## src/rtl/leosoc_spi_pkg.sv

```systemverilog
// Shared definitions for the SPI pad-group arbiter: FSM states and default timing.
package leosoc_spi_pkg;

    typedef enum logic [2:0] {
        IDLE,
        SETUP,
        SHIFT,
        NEXT,
        RELEASE
    } arb_state_e;

    localparam int DEFAULT_HALF   = 2;
    localparam int DEFAULT_CS_GAP = 4;

endpackage

```

## src/rtl/spi_byte_shifter.sv

```systemverilog
// Mode-0 byte serialiser: MSB first, sdi sampled as sck rises, sdo updated as sck falls.
module spi_byte_shifter #(
    parameter int HALF = 2
) (
    input  logic       clk,
    input  logic       reset_n,
    input  logic       start_i,
    input  logic [7:0] data_i,
    input  logic       sdi_i,
    output logic       sck_o,
    output logic       sdo_o,
    output logic       done_o,
    output logic [7:0] rx_o
);

    localparam int HW = $clog2(HALF + 1);

    logic          active_q;
    logic          sck_q;
    logic          sdo_q;
    logic          done_q;
    logic [7:0]    tx_q;
    logic [7:0]    rx_q;
    logic [HW-1:0] hcnt_q;
    logic [2:0]    bit_q;

    always_ff @(posedge clk or negedge reset_n) begin
        if (!reset_n) begin
            active_q <= 1'b0;
            sck_q    <= 1'b0;
            sdo_q    <= 1'b0;
            done_q   <= 1'b0;
            tx_q     <= '0;
            rx_q     <= '0;
            hcnt_q   <= '0;
            bit_q    <= '0;
        end else begin
            done_q <= 1'b0;
            if (start_i) begin
                // bit 7 is on sdo for the whole setup half-period
                active_q <= 1'b1;
                tx_q     <= data_i;
                sdo_q    <= data_i[7];
                sck_q    <= 1'b0;
                hcnt_q   <= '0;
                bit_q    <= '0;
            end else if (active_q) begin
                if (hcnt_q == HW'(HALF - 1)) begin
                    hcnt_q <= '0;
                    sck_q  <= ~sck_q;
                    if (!sck_q) begin
                        rx_q <= {rx_q[6:0], sdi_i};
                    end else begin
                        tx_q  <= {tx_q[6:0], 1'b0};
                        sdo_q <= tx_q[6];
                        bit_q <= bit_q + 3'd1;
                        if (bit_q == 3'd7) begin
                            active_q <= 1'b0;
                            done_q   <= 1'b1;
                        end
                    end
                end else begin
                    hcnt_q <= hcnt_q + HW'(1);
                end
            end
        end
    end

    assign sck_o  = sck_q;
    assign sdo_o  = sdo_q;
    assign done_o = done_q;
    assign rx_o   = rx_q;

endmodule

```

## src/rtl/spi_bus_arbiter.sv

```systemverilog
// Round-robin owner of the SPI pad group; cs stays low across the owner's whole transaction.
module spi_bus_arbiter
    import leosoc_spi_pkg::*;
#(
    parameter int NREQ   = 2,
    parameter int HALF   = DEFAULT_HALF,
    parameter int CS_GAP = DEFAULT_CS_GAP
) (
    input  logic              clk,
    input  logic              reset_n,
    input  logic [NREQ-1:0]   req_valid,
    input  logic [8*NREQ-1:0] req_data,
    input  logic [NREQ-1:0]   req_last,
    output logic [NREQ-1:0]   req_ready,
    output logic [NREQ-1:0]   rsp_valid,
    output logic [7:0]        rsp_data,
    output logic              busy,
    output logic              sck,
    output logic              sdo,
    input  logic              sdi,
    output logic              cs
);

    localparam int PW = $clog2(NREQ);
    localparam int GW = $clog2(CS_GAP + 1);

    arb_state_e    state_q;
    logic [PW-1:0] p_q;
    logic [PW-1:0] owner_q;
    logic          last_q;
    logic          cs_q;
    logic [GW-1:0] gap_q;

    logic            gnt_found;
    logic [PW-1:0]   gnt_idx;
    logic [PW-1:0]   sel_idx;
    logic [NREQ-1:0] own_oh;
    logic            own_take;
    logic            accept;
    logic            sh_done;
    logic            sh_sck;
    logic [7:0]      sh_rx;

    always_comb begin
        gnt_found = 1'b0;
        gnt_idx   = '0;
        for (int k = 0; k < NREQ; k++) begin
            if (!gnt_found && req_valid[(int'(p_q) + k) % NREQ]) begin
                gnt_found = 1'b1;
                gnt_idx   = PW'((int'(p_q) + k) % NREQ);
            end
        end
    end

    assign own_oh = NREQ'(1) << owner_q;
    // the response cycle doubles as acceptance of the owner's next byte
    assign own_take = req_valid[owner_q] &&
                      (state_q == NEXT || (state_q == SHIFT && sh_done && !last_q));

    always_comb begin
        req_ready = '0;
        if (reset_n) begin
            if (state_q == IDLE && gnt_found)
                req_ready = NREQ'(1) << gnt_idx;
            else if (own_take)
                req_ready = own_oh;
        end
    end

    assign accept  = |req_ready;
    assign sel_idx = (state_q == IDLE) ? gnt_idx : owner_q;

    always_ff @(posedge clk or negedge reset_n) begin
        if (!reset_n) begin
            state_q <= IDLE;
            p_q     <= '0;
            owner_q <= '0;
            last_q  <= 1'b0;
            cs_q    <= 1'b1;
            gap_q   <= '0;
        end else begin
            case (state_q)
                IDLE: if (accept) begin
                    owner_q <= gnt_idx;
                    p_q     <= PW'((int'(gnt_idx) + 1) % NREQ);
                    last_q  <= req_last[gnt_idx];
                    cs_q    <= 1'b0;
                    state_q <= SETUP;
                end
                SETUP: if (sh_sck) state_q <= SHIFT;
                SHIFT: if (sh_done) begin
                    if (last_q) begin
                        cs_q    <= 1'b1;
                        gap_q   <= '0;
                        state_q <= RELEASE;
                    end else if (accept) begin
                        last_q  <= req_last[owner_q];
                        state_q <= SETUP;
                    end else begin
                        state_q <= NEXT;
                    end
                end
                NEXT: if (accept) begin
                    last_q  <= req_last[owner_q];
                    state_q <= SETUP;
                end
                RELEASE: begin
                    if (gap_q == GW'(CS_GAP - 1)) state_q <= IDLE;
                    else                          gap_q   <= gap_q + GW'(1);
                end
                default: state_q <= IDLE;
            endcase
        end
    end

    spi_byte_shifter #(.HALF(HALF)) u_shifter (
        .clk     (clk),
        .reset_n (reset_n),
        .start_i (accept),
        .data_i  (req_data[{sel_idx, 3'b000} +: 8]),
        .sdi_i   (sdi),
        .sck_o   (sh_sck),
        .sdo_o   (sdo),
        .done_o  (sh_done),
        .rx_o    (sh_rx)
    );

    assign rsp_valid = sh_done ? own_oh : '0;
    assign rsp_data  = sh_rx;
    assign sck       = sh_sck;
    assign cs        = cs_q;
    assign busy      = (state_q != IDLE);

endmodule

```

## config.mk

```make
export PLATFORM = asap7
export DESIGN_NAME = spi_bus_arbiter
export DESIGN_NICKNAME = d
export VERILOG_FILES = /design/src/rtl/leosoc_spi_pkg.sv /design/src/rtl/spi_byte_shifter.sv /design/src/rtl/spi_bus_arbiter.sv
export SDC_FILE = /design/constraint.sdc
export NUM_CORES = 1
export LEC_CHECK = 0
export BUFFER_PORTS_ARGS = -buffer_cell BUFx4_ASAP7_75t_R
export CORE_MARGIN = 2.5
export CORE_UTILIZATION = 45
export CORNER = WC
export DETAILED_ROUTE_END_ITERATION = 8
export PLACE_DENSITY_LB_ADDON = 0.3
export RECOVER_POWER = 100
export SYNTH_ARGS = -nofsm -noshare
export SYNTH_HDL_FRONTEND = slang
export SYNTH_HIERARCHICAL = 1
export SYNTH_MINIMUM_KEEP_SIZE = 0
export SYNTH_SLANG_ARGS = --single-unit
export TNS_END_PERCENT = 1
```

## constraint.sdc

```tcl
# times in ps, capacitances in fF
create_clock -name clk -period 1200 [get_ports clk]
set_clock_uncertainty 20 [all_clocks]
set_input_delay 180 -clock clk [delete_from_list [all_inputs] [get_ports clk]]
set_output_delay 180 -clock clk [all_outputs]
set_load 1 [all_outputs]
```

==> reports/qor.txt, run 1 <==
outcome -> completed
syn_area_per_cell -> 0.136 um2
IO Count -> 39
Die H -> 13.2 um
commonest non-fill, non-tap cells in the layout -> BUFx4 (37), DFFASRHQNx1 (34), TIEHIx1 (34)
Post-CTS Resized -> 0
Top Layer Used -> M5
M2 Wirelength -> 229 um
Layout area overhead -> 20.8%
Skew-Pair Late Insertion Delay -> 76 ps
CP required -> 1228 ps
Root Buffer -> BUFx2
Max H-tree Level -> 2
detailed placement HPWL -> 465 um
# diodes -> 0
WP data arrival -> 866 ps
grt total ovfl -> 0
Core Area -> 63.8 um2
Initial Util -> 0.473
sequential area share after synthesis -> 0.426
final std cells w/o fill -> 349
CTS tree -> built
worst vdd ir -> 823 uV
warnings from Yosys -> 33
Vias/cell -> 6.19
M4 wire length -> 63 um
drt wl/cell -> 1.70 um
TritonCTS Sinks -> 34
post-synthesis cell area -> 30.2 um2
IO buf count -> 38
gr usage total -> 0.0422
nets -> 313
die width -> 13.2 um
max_slew headroom -> 0.222
DR iter-0 viols -> 66
Finish-stage setup viols -> 0
CTS max path bufs -> 2
routability congestion estimate from global placement -> 0.547
largest net degree at the start of global routing -> 38
Crit Path Class -> primary input to flop
final worst setup slack -> 362 ps
vias in the first global route -> 1939
power per cell area -> 3790 nW/um2
first-pass GRT wire length -> 987 um
die area -> 174 um2
Fin. Hold Viols -> 0
number of library cell types mapped by synthesis -> 34
top post-synthesis cells by area -> DFFASRHQNx1 (43%), AO21x1 (7.5%), AND2x2 (6.1%), OA21x2 (5.4%), NAND2x1 (4.3%)
# hold bufs at CTS -> 0
Final Slew Violations -> 0
First-pass DRT Iterations -> 3
dpl cells -> 341
Gate Count Post-Synth -> 223
TNS Setup -> 0 ps
type of origin of the critical path -> primary input
Setup Buffers After CTS -> 0
row count -> 29
hold crit path type -> flop to flop
Synth area leader -> DFFASRHQNx1
Worst-Margin Slew -> 249 ps
crit end category -> flop
Final ANT Viol Nets -> 0
share of layout cells above drive strength 1 -> 0.368
minimum clock period -> 838 ps
routed wl M3 -> 287 um
Synth top area share -> 0.426
Crit Path Max Fanout -> 37
Tcrit/Tclk final -> 0.698
Vias -> 2159
final WL -> 593 um
synthesized flop and latch total -> 34
commonest non-fill, non-tap cell in the layout -> BUFx4
total CTS buffers -> 5
RSZ-0062 raised after global routing -> no
Fmax achieved -> 1.19 GHz
Lkg Pwr -> 364 nW
clock-pin slew on the worst setup and hold paths -> 49 ps
# DRC -> 0
pre-CTS setup slack -> 381 ps
max-cap violation count -> 0
Filler Cell Count -> 356
synth_stat cells:
cell,count
AND3x2,1
OR5x1,1
INVx3,1
AOI22x1,6
INVx2,2
AO21x1,26
DFFASRHQNx1,34
XOR2x2,2
OR2x2,3
AND4x2,5
INVx4,2
OR5x2,2
BUFx6f,5
OR4x1,1
OA211x2,4
NAND2x1,15
BUFx2,3
AOI21x1,4
OR4x2,3
AND3x1,6
NOR2x1,8
NOR3x1,1
OAI21x1,3
AO21x2,1
BUFx3,2
AND4x1,5
AOI211x1,3
AND2x2,21
NOR2x2,1
INVx1,28
OR3x1,5
TIEHIx1,2
BUFx4f,1
OA21x2,16
where the power goes:
part	switching [mW]	leakage [nW]	internal, mW
sequential	0.00993	80.1	0.0382
combinational	0.0356	276	0.0408
clock	0.00863	7.66	0.00487
total	0.0541	364	0.0838
worst paths after layout:
path | slack [ps] | from | endpoint | cells past startpoint
min | 62 | u_shifter/tx_q[0] | u_shifter/tx_q[1] | 1
max | 362 | reset_n | u_shifter/rx_o[6] | 11
min in group asynchronous | 118 | reset_n | u_shifter/rx_o[5] | 1
min reg2reg | 62 | u_shifter/tx_q[0] | u_shifter/tx_q[1] | 1
max in group asynchronous | 917 | reset_n | cs | 1
max reg2reg | 458 | state_q[1] | u_shifter/rx_o[6] | 9
routing by layer:
| metal | GRT usage | up-vias |
|---|---|---|
| M1 | - | 848 |
| M5 | 0.00890 | 0 |
| M2 | 0.0960 | 1182 |
| M3 | 0.0792 | 109 |
| M6 | 0 | 0 |
| M4 | 0.0215 | 20 |
| M7 | 0 | - |
state kept, by name, indices dropped and copies added, names as in the netlist:
| signal | count |
|---|---|
| cs | 1 |
| gap_q | 3 |
| last_q | 1 |
| owner_q | 1 |
| p_q | 1 |
| state_q | 3 |
| u_shifter/active_q | 1 |
| u_shifter/bit_q | 3 |
| u_shifter/done_o | 1 |
| u_shifter/hcnt_q | 2 |
| u_shifter/rx_o | 8 |
| u_shifter/sck_o | 1 |
| u_shifter/sdo_o | 1 |
| u_shifter/tx_q | 7 |
critical path: stages:
cell and delay [ps]:
BUFx2 111, INVx1 48, OR3x1 52, OR4x2 77, AND2x2 39, INVx1 14
BUFx2 75, INVx1 64, AND4x1 101, NAND2x1 39, OA21x2 39
kinds of logic after synthesis:
group,Yosys count,share of synthesized area
AO/OA/AOI/OAI,63,0.221
XOR/XNOR,2,0.0106
other,2,0.00289
buffers and inverters,44,0.0936
AND/OR/NAND/NOR,78,0.245
flip-flops,34,0.426
final cells by class:
type                    count  area [um2]  share of cell area
multi-input cells         143        14.4               0.394
tie cells                  34        1.49              0.0407
clock inverters             1      0.0729             0.00200
clock buffers               7       0.510              0.0140
flip-flops and latches     34        12.9               0.353
well taps                  58        1.69              0.0463
repair buffers             39        3.92               0.107
inverters                  33        1.56              0.0427
through the flow:
step / instance area [um2] / util / power [mW] / hold WS (ps)
2_1_floorplan: 31.6 / - / 0.115 / 59.8
3_5_place_dp: 36.0 / 0.564 / 0.126 / 62.7
5_1_grt: 36.5 / 0.572 / 0.145 / 63.7
3_3_place_gp: 36.0 / 0.564 / 0.126 / 61.9
6_report: 36.5 / 0.572 / 0.138 / 61.9
4_1_cts: 36.6 / 0.573 / 0.139 / 62.0
No activity file was read; power rests on OpenSTA's default activity.
==> inputs of run 2 (changes only) <==
==> constraint.sdc (replaced) <==
# times in ps, capacitances in fF
create_clock -name clk -period 690 [get_ports clk]
set_clock_uncertainty 20 [all_clocks]
set_input_delay 103.5 -clock clk [delete_from_list [all_inputs] [get_ports clk]]
set_output_delay 103.5 -clock clk [all_outputs]
set_load 1 [all_outputs]
==> reports/qor.txt, run 2 (same netlist as run 1, synthesis figures left out) <==
# diodes -> 0
DR iter-0 viols -> 99
commonest non-fill, non-tap cells in the layout -> BUFx4 (38), DFFASRHQNx1 (34), TIEHIx1 (34)
Setup Buffers After CTS -> 0
slowest stage cell, crit path -> DFFASRHQNx1
outcome -> completed
Max H-tree Level -> 2
Crit path max-delay family -> simple AND/OR/NAND/NOR gates
total CTS buffers -> 5
Crit Path Class -> flop to flop
die area -> 174 um2
CP required -> 718 ps
detailed placement HPWL -> 470 um
crit path buf inv count -> 3
routability congestion estimate from global placement -> 0.546
final worst setup slack -> 90.7 ps
Root Buffer -> BUFx2
Initial Util -> 0.473
fin area -> 37.0 um2
max-cap violation count -> 0
TNS Setup -> 0 ps
Fin. Hold Viols -> 0
gr usage total -> 0.0417
CTS max path bufs -> 2
row count -> 29
final WL -> 593 um
clock-pin slew on the worst setup and hold paths -> 48 ps
Die H -> 13.2 um
crit end category -> flop
WP data arrival -> 627 ps
worst vdd ir -> 1490 uV
power per cell area -> 6680 nW/um2
minimum clock period -> 599 ps
First-pass DRT Iterations -> 4
dpl cell area -> 36.2 um2
TritonCTS Sinks -> 34
Layout area overhead -> 22.3%
Core Area -> 63.8 um2
Tcrit/Tclk final -> 0.869
hold crit path type -> flop to flop
Fmax achieved -> 1.67 GHz
CP cell instances -> INVx4 > OR3x1 > OR4x2 > AND2x2 > INVx1 > BUFx2 > OR3x1 > OR4x2 > OA21x2
pre-CTS setup slack -> 102 ps
Skew-Pair Late Insertion Delay -> 76 ps
RSZ-0062 raised after global routing -> no
Lkg Pwr -> 374 nW
routed wl M3 -> 279 um
type of origin of the critical path -> flop
Crit Path Max Fanout -> 20
Power, Total -> 247 uW
Vias/cell -> 6.15
largest net degree at the start of global routing -> 36
# hold bufs at CTS -> 0
share of layout cells above drive strength 1 -> 0.379
Finish-stage setup viols -> 0
slowest stage delay, CP -> 147 ps
first-pass GRT wire length -> 975 um
M2 Wirelength -> 237 um
M4 wire length -> 58 um
drt wl/cell -> 1.69 um
commonest non-fill, non-tap cell in the layout -> BUFx4
IO Count -> 39
Final ANT Viol Nets -> 0
Hold Slack -> 59.6 ps
Vias -> 2158
nets -> 315
die width -> 13.2 um
max FFs per register -> 8
max_slew headroom -> 0.279
Worst-Margin Slew -> 231 ps
IO buf count -> 38
grt total ovfl -> 0
Post-CTS Resized -> 0
vias in the first global route -> 1948
# DRC -> 0
CTS tree -> built
Final Slew Violations -> 0
[run 2: layout make-up]
cell class | instances | area, um2
Tie cell | 34 | 1.49
Sequential cell | 34 | 12.9
Inverter | 33 | 1.56
Tap cell | 58 | 1.69
Clock buffer | 8 | 0.816
Fill cell | 365 | 26.9
Multi-Input combinational cell | 143 | 14.4
Timing Repair Buffer | 41 | 4.10
[run 2: path summary, 6_finish.rpt]
path                                   start                  to  slack (ps)  depth (start not counted)
setup reg to reg                  state_q[2]  u_shifter/active_q          91                          9
min in group asynchronous            reset_n   u_shifter/rx_o[7]          81                          2
max in group asynchronous            reset_n                  cs         462                          2
hold reg to reg            u_shifter/tx_q[4]   u_shifter/tx_q[5]          60                          1
setup / recovery                  state_q[2]  u_shifter/active_q          91                          9
hold / removal             u_shifter/tx_q[4]   u_shifter/tx_q[5]          60                          1
[run 2: report_power, final]
group	internal (mW)	switching [mW]	leakage, nW
registers	0.0664	0.0171	80.1
clock network	0.0154	0.0145	13.2
logic	0.0714	0.0618	280
[run 2: metal layers]
layer | track usage | vias up | part of all wire
M6 | 0 | 0 | 0
M1 | - | 852 | -
M2 | 0.0921 | 1178 | 0.40
M7 | 0 | - | 0
M4 | 0.0215 | 22 | 0.098
M5 | 0.0114 | 0 | 0.030
M3 | 0.0783 | 106 | 0.47
[run 2: stage by stage]
stage	std cells	utilization
finish	351	0.579
global route	351	0.579
CTS	351	0.579
detailed placement	343	0.567
global placement	343	0.567
floorplan	255	-
==> inputs of run 3 (changes only) <==
==> constraint.sdc (replaced) <==
# times in ps, capacitances in fF
create_clock -name clk -period 730 [get_ports clk]
set_clock_uncertainty 20 [all_clocks]
set_input_delay 109.5 -clock clk [delete_from_list [all_inputs] [get_ports clk]]
set_output_delay 109.5 -clock clk [all_outputs]
set_load 1 [all_outputs]
==> reports/qor.txt, run 3 (same netlist as run 1, synthesis figures left out) <==
CP cell instances -> INVx1 > OR5x1 > AND2x2 > INVx1 > INVx1 > AND4x1 > AND2x2 > AO21x1
minimum clock period -> 635 ps
IO Count -> 39
Root Buffer -> BUFx2
TNS Setup -> 0 ps
crit path buf inv count -> 3
die area -> 174 um2
nets -> 314
Max H-tree Level -> 2
crit end category -> flop
slowest stage delay, CP -> 146 ps
type of origin of the critical path -> flop
CTS tree -> built
WP data arrival -> 667 ps
Crit. Startpoint -> state_q[1]
fin area -> 36.9 um2
Initial Util -> 0.473
gr usage total -> 0.0419
DR iter-0 viols -> 75
Finish-stage setup viols -> 0
final WL -> 586 um
Die H -> 13.2 um
IO buf count -> 38
Crit Path Class -> flop to flop
Filler Cell Count -> 372
share of layout cells above drive strength 1 -> 0.373
Final Slew Violations -> 0
RSZ-0062 raised after global routing -> no
Tcrit/Tclk final -> 0.870
# DRC -> 0
Layout area overhead -> 22.0%
CP dominant cell by count -> INVx1
commonest non-fill, non-tap cell in the layout -> BUFx4
RR Startpoint -> state_q[1]
Vias/cell -> 6.11
largest net degree at the start of global routing -> 36
# hold bufs at CTS -> 0
detailed placement HPWL -> 465 um
clock-pin slew on the worst setup and hold paths -> 48 ps
vias in the first global route -> 2006
hold crit path type -> flop to flop
commonest non-fill, non-tap cells in the layout -> BUFx4 (38), DFFASRHQNx1 (34), TIEHIx1 (34)
drt wl/cell -> 1.67 um
CP required -> 762 ps
Lkg Pwr -> 372 nW
grt total ovfl -> 0
worst vdd ir -> 1390 uV
Crit path max-delay family -> simple AND/OR/NAND/NOR gates
dpl cell area -> 36.1 um2
Worst-Margin Slew -> 240 ps
CTS max path bufs -> 2
Crit Path Max Fanout -> 15
Fmax achieved -> 1.57 GHz
# diodes -> 0
row count -> 29
Final ANT Viol Nets -> 0
Vias -> 2138
TritonCTS Sinks -> 34
Skew-Pair Late Insertion Delay -> 77 ps
Fin. Hold Viols -> 0
power per cell area -> 6310 nW/um2
die width -> 13.2 um
max-cap violation count -> 0
Post-CTS Resized -> 0
Setup Buffers After CTS -> 0
total CTS buffers -> 5
max_slew headroom -> 0.249
first-pass GRT wire length -> 978 um
slowest stage cell, crit path -> DFFASRHQNx1
Final Core Density -> 0.578
Core Area -> 63.8 um2
max FFs per register -> 8
First-pass DRT Iterations -> 2
routability congestion estimate from global placement -> 0.549
worst hold start -> u_shifter/tx_q[4]
outcome -> completed
## run 3: final cells by class
type                            instances  area, um2  area share
Multi-Input combinational cell        143       14.4       0.391
Clock buffer                            8      0.816      0.0221
Inverter                               33       1.56      0.0423
Tap cell                               58       1.69      0.0459
Timing Repair Buffer                   40       4.02       0.109
Tie cell                               34       1.49      0.0403
Sequential cell                        34       12.9       0.350
## run 3: stage by stage
| stage | power, mW | setup slack, ps | std cells | hold WS, ps |
|---|---|---|---|---|
| 3_5_place_dp | 0.207 | 130 | 342 | 63.9 |
| 2_1_floorplan | 0.188 | 172 | 255 | 46.7 |
| 6_report | 0.233 | 95.0 | 350 | 60.0 |
| 3_3_place_gp | 0.206 | 139 | 342 | 62.1 |
| 5_1_grt | 0.244 | 62.1 | 350 | 62.5 |
| 4_1_cts | 0.235 | 122 | 350 | 60.7 |
## run 3: report_power, final
part / internal [mW] / total (mW) / switching [mW]
logic: 0.0671 / 0.125 / 0.0575
registers: 0.0627 / 0.0792 / 0.0164
clock network: 0.0146 / 0.0284 / 0.0138
total: 0.144 / 0.233 / 0.0877
## run 3: final timing paths
kind	end	slack (ps)	depth (start not counted)
setup / recovery	u_shifter/rx_o[0]	95	8
hold / removal	u_shifter/tx_q[5]	60	1
setup reg to reg	u_shifter/rx_o[0]	95	8
hold reg to reg	u_shifter/tx_q[5]	60	1
max in group asynchronous	cs	486	2
min in group asynchronous	u_shifter/rx_o[7]	84	2
## run 3: metal layers
metal  track usage  part of all wire  wire length (um)
M7               0                 0                 0
M6               0                 0                 0
M5          0.0105             0.022                13
M4          0.0222              0.11                67
M3          0.0815              0.48               283
M2          0.0893              0.38               221
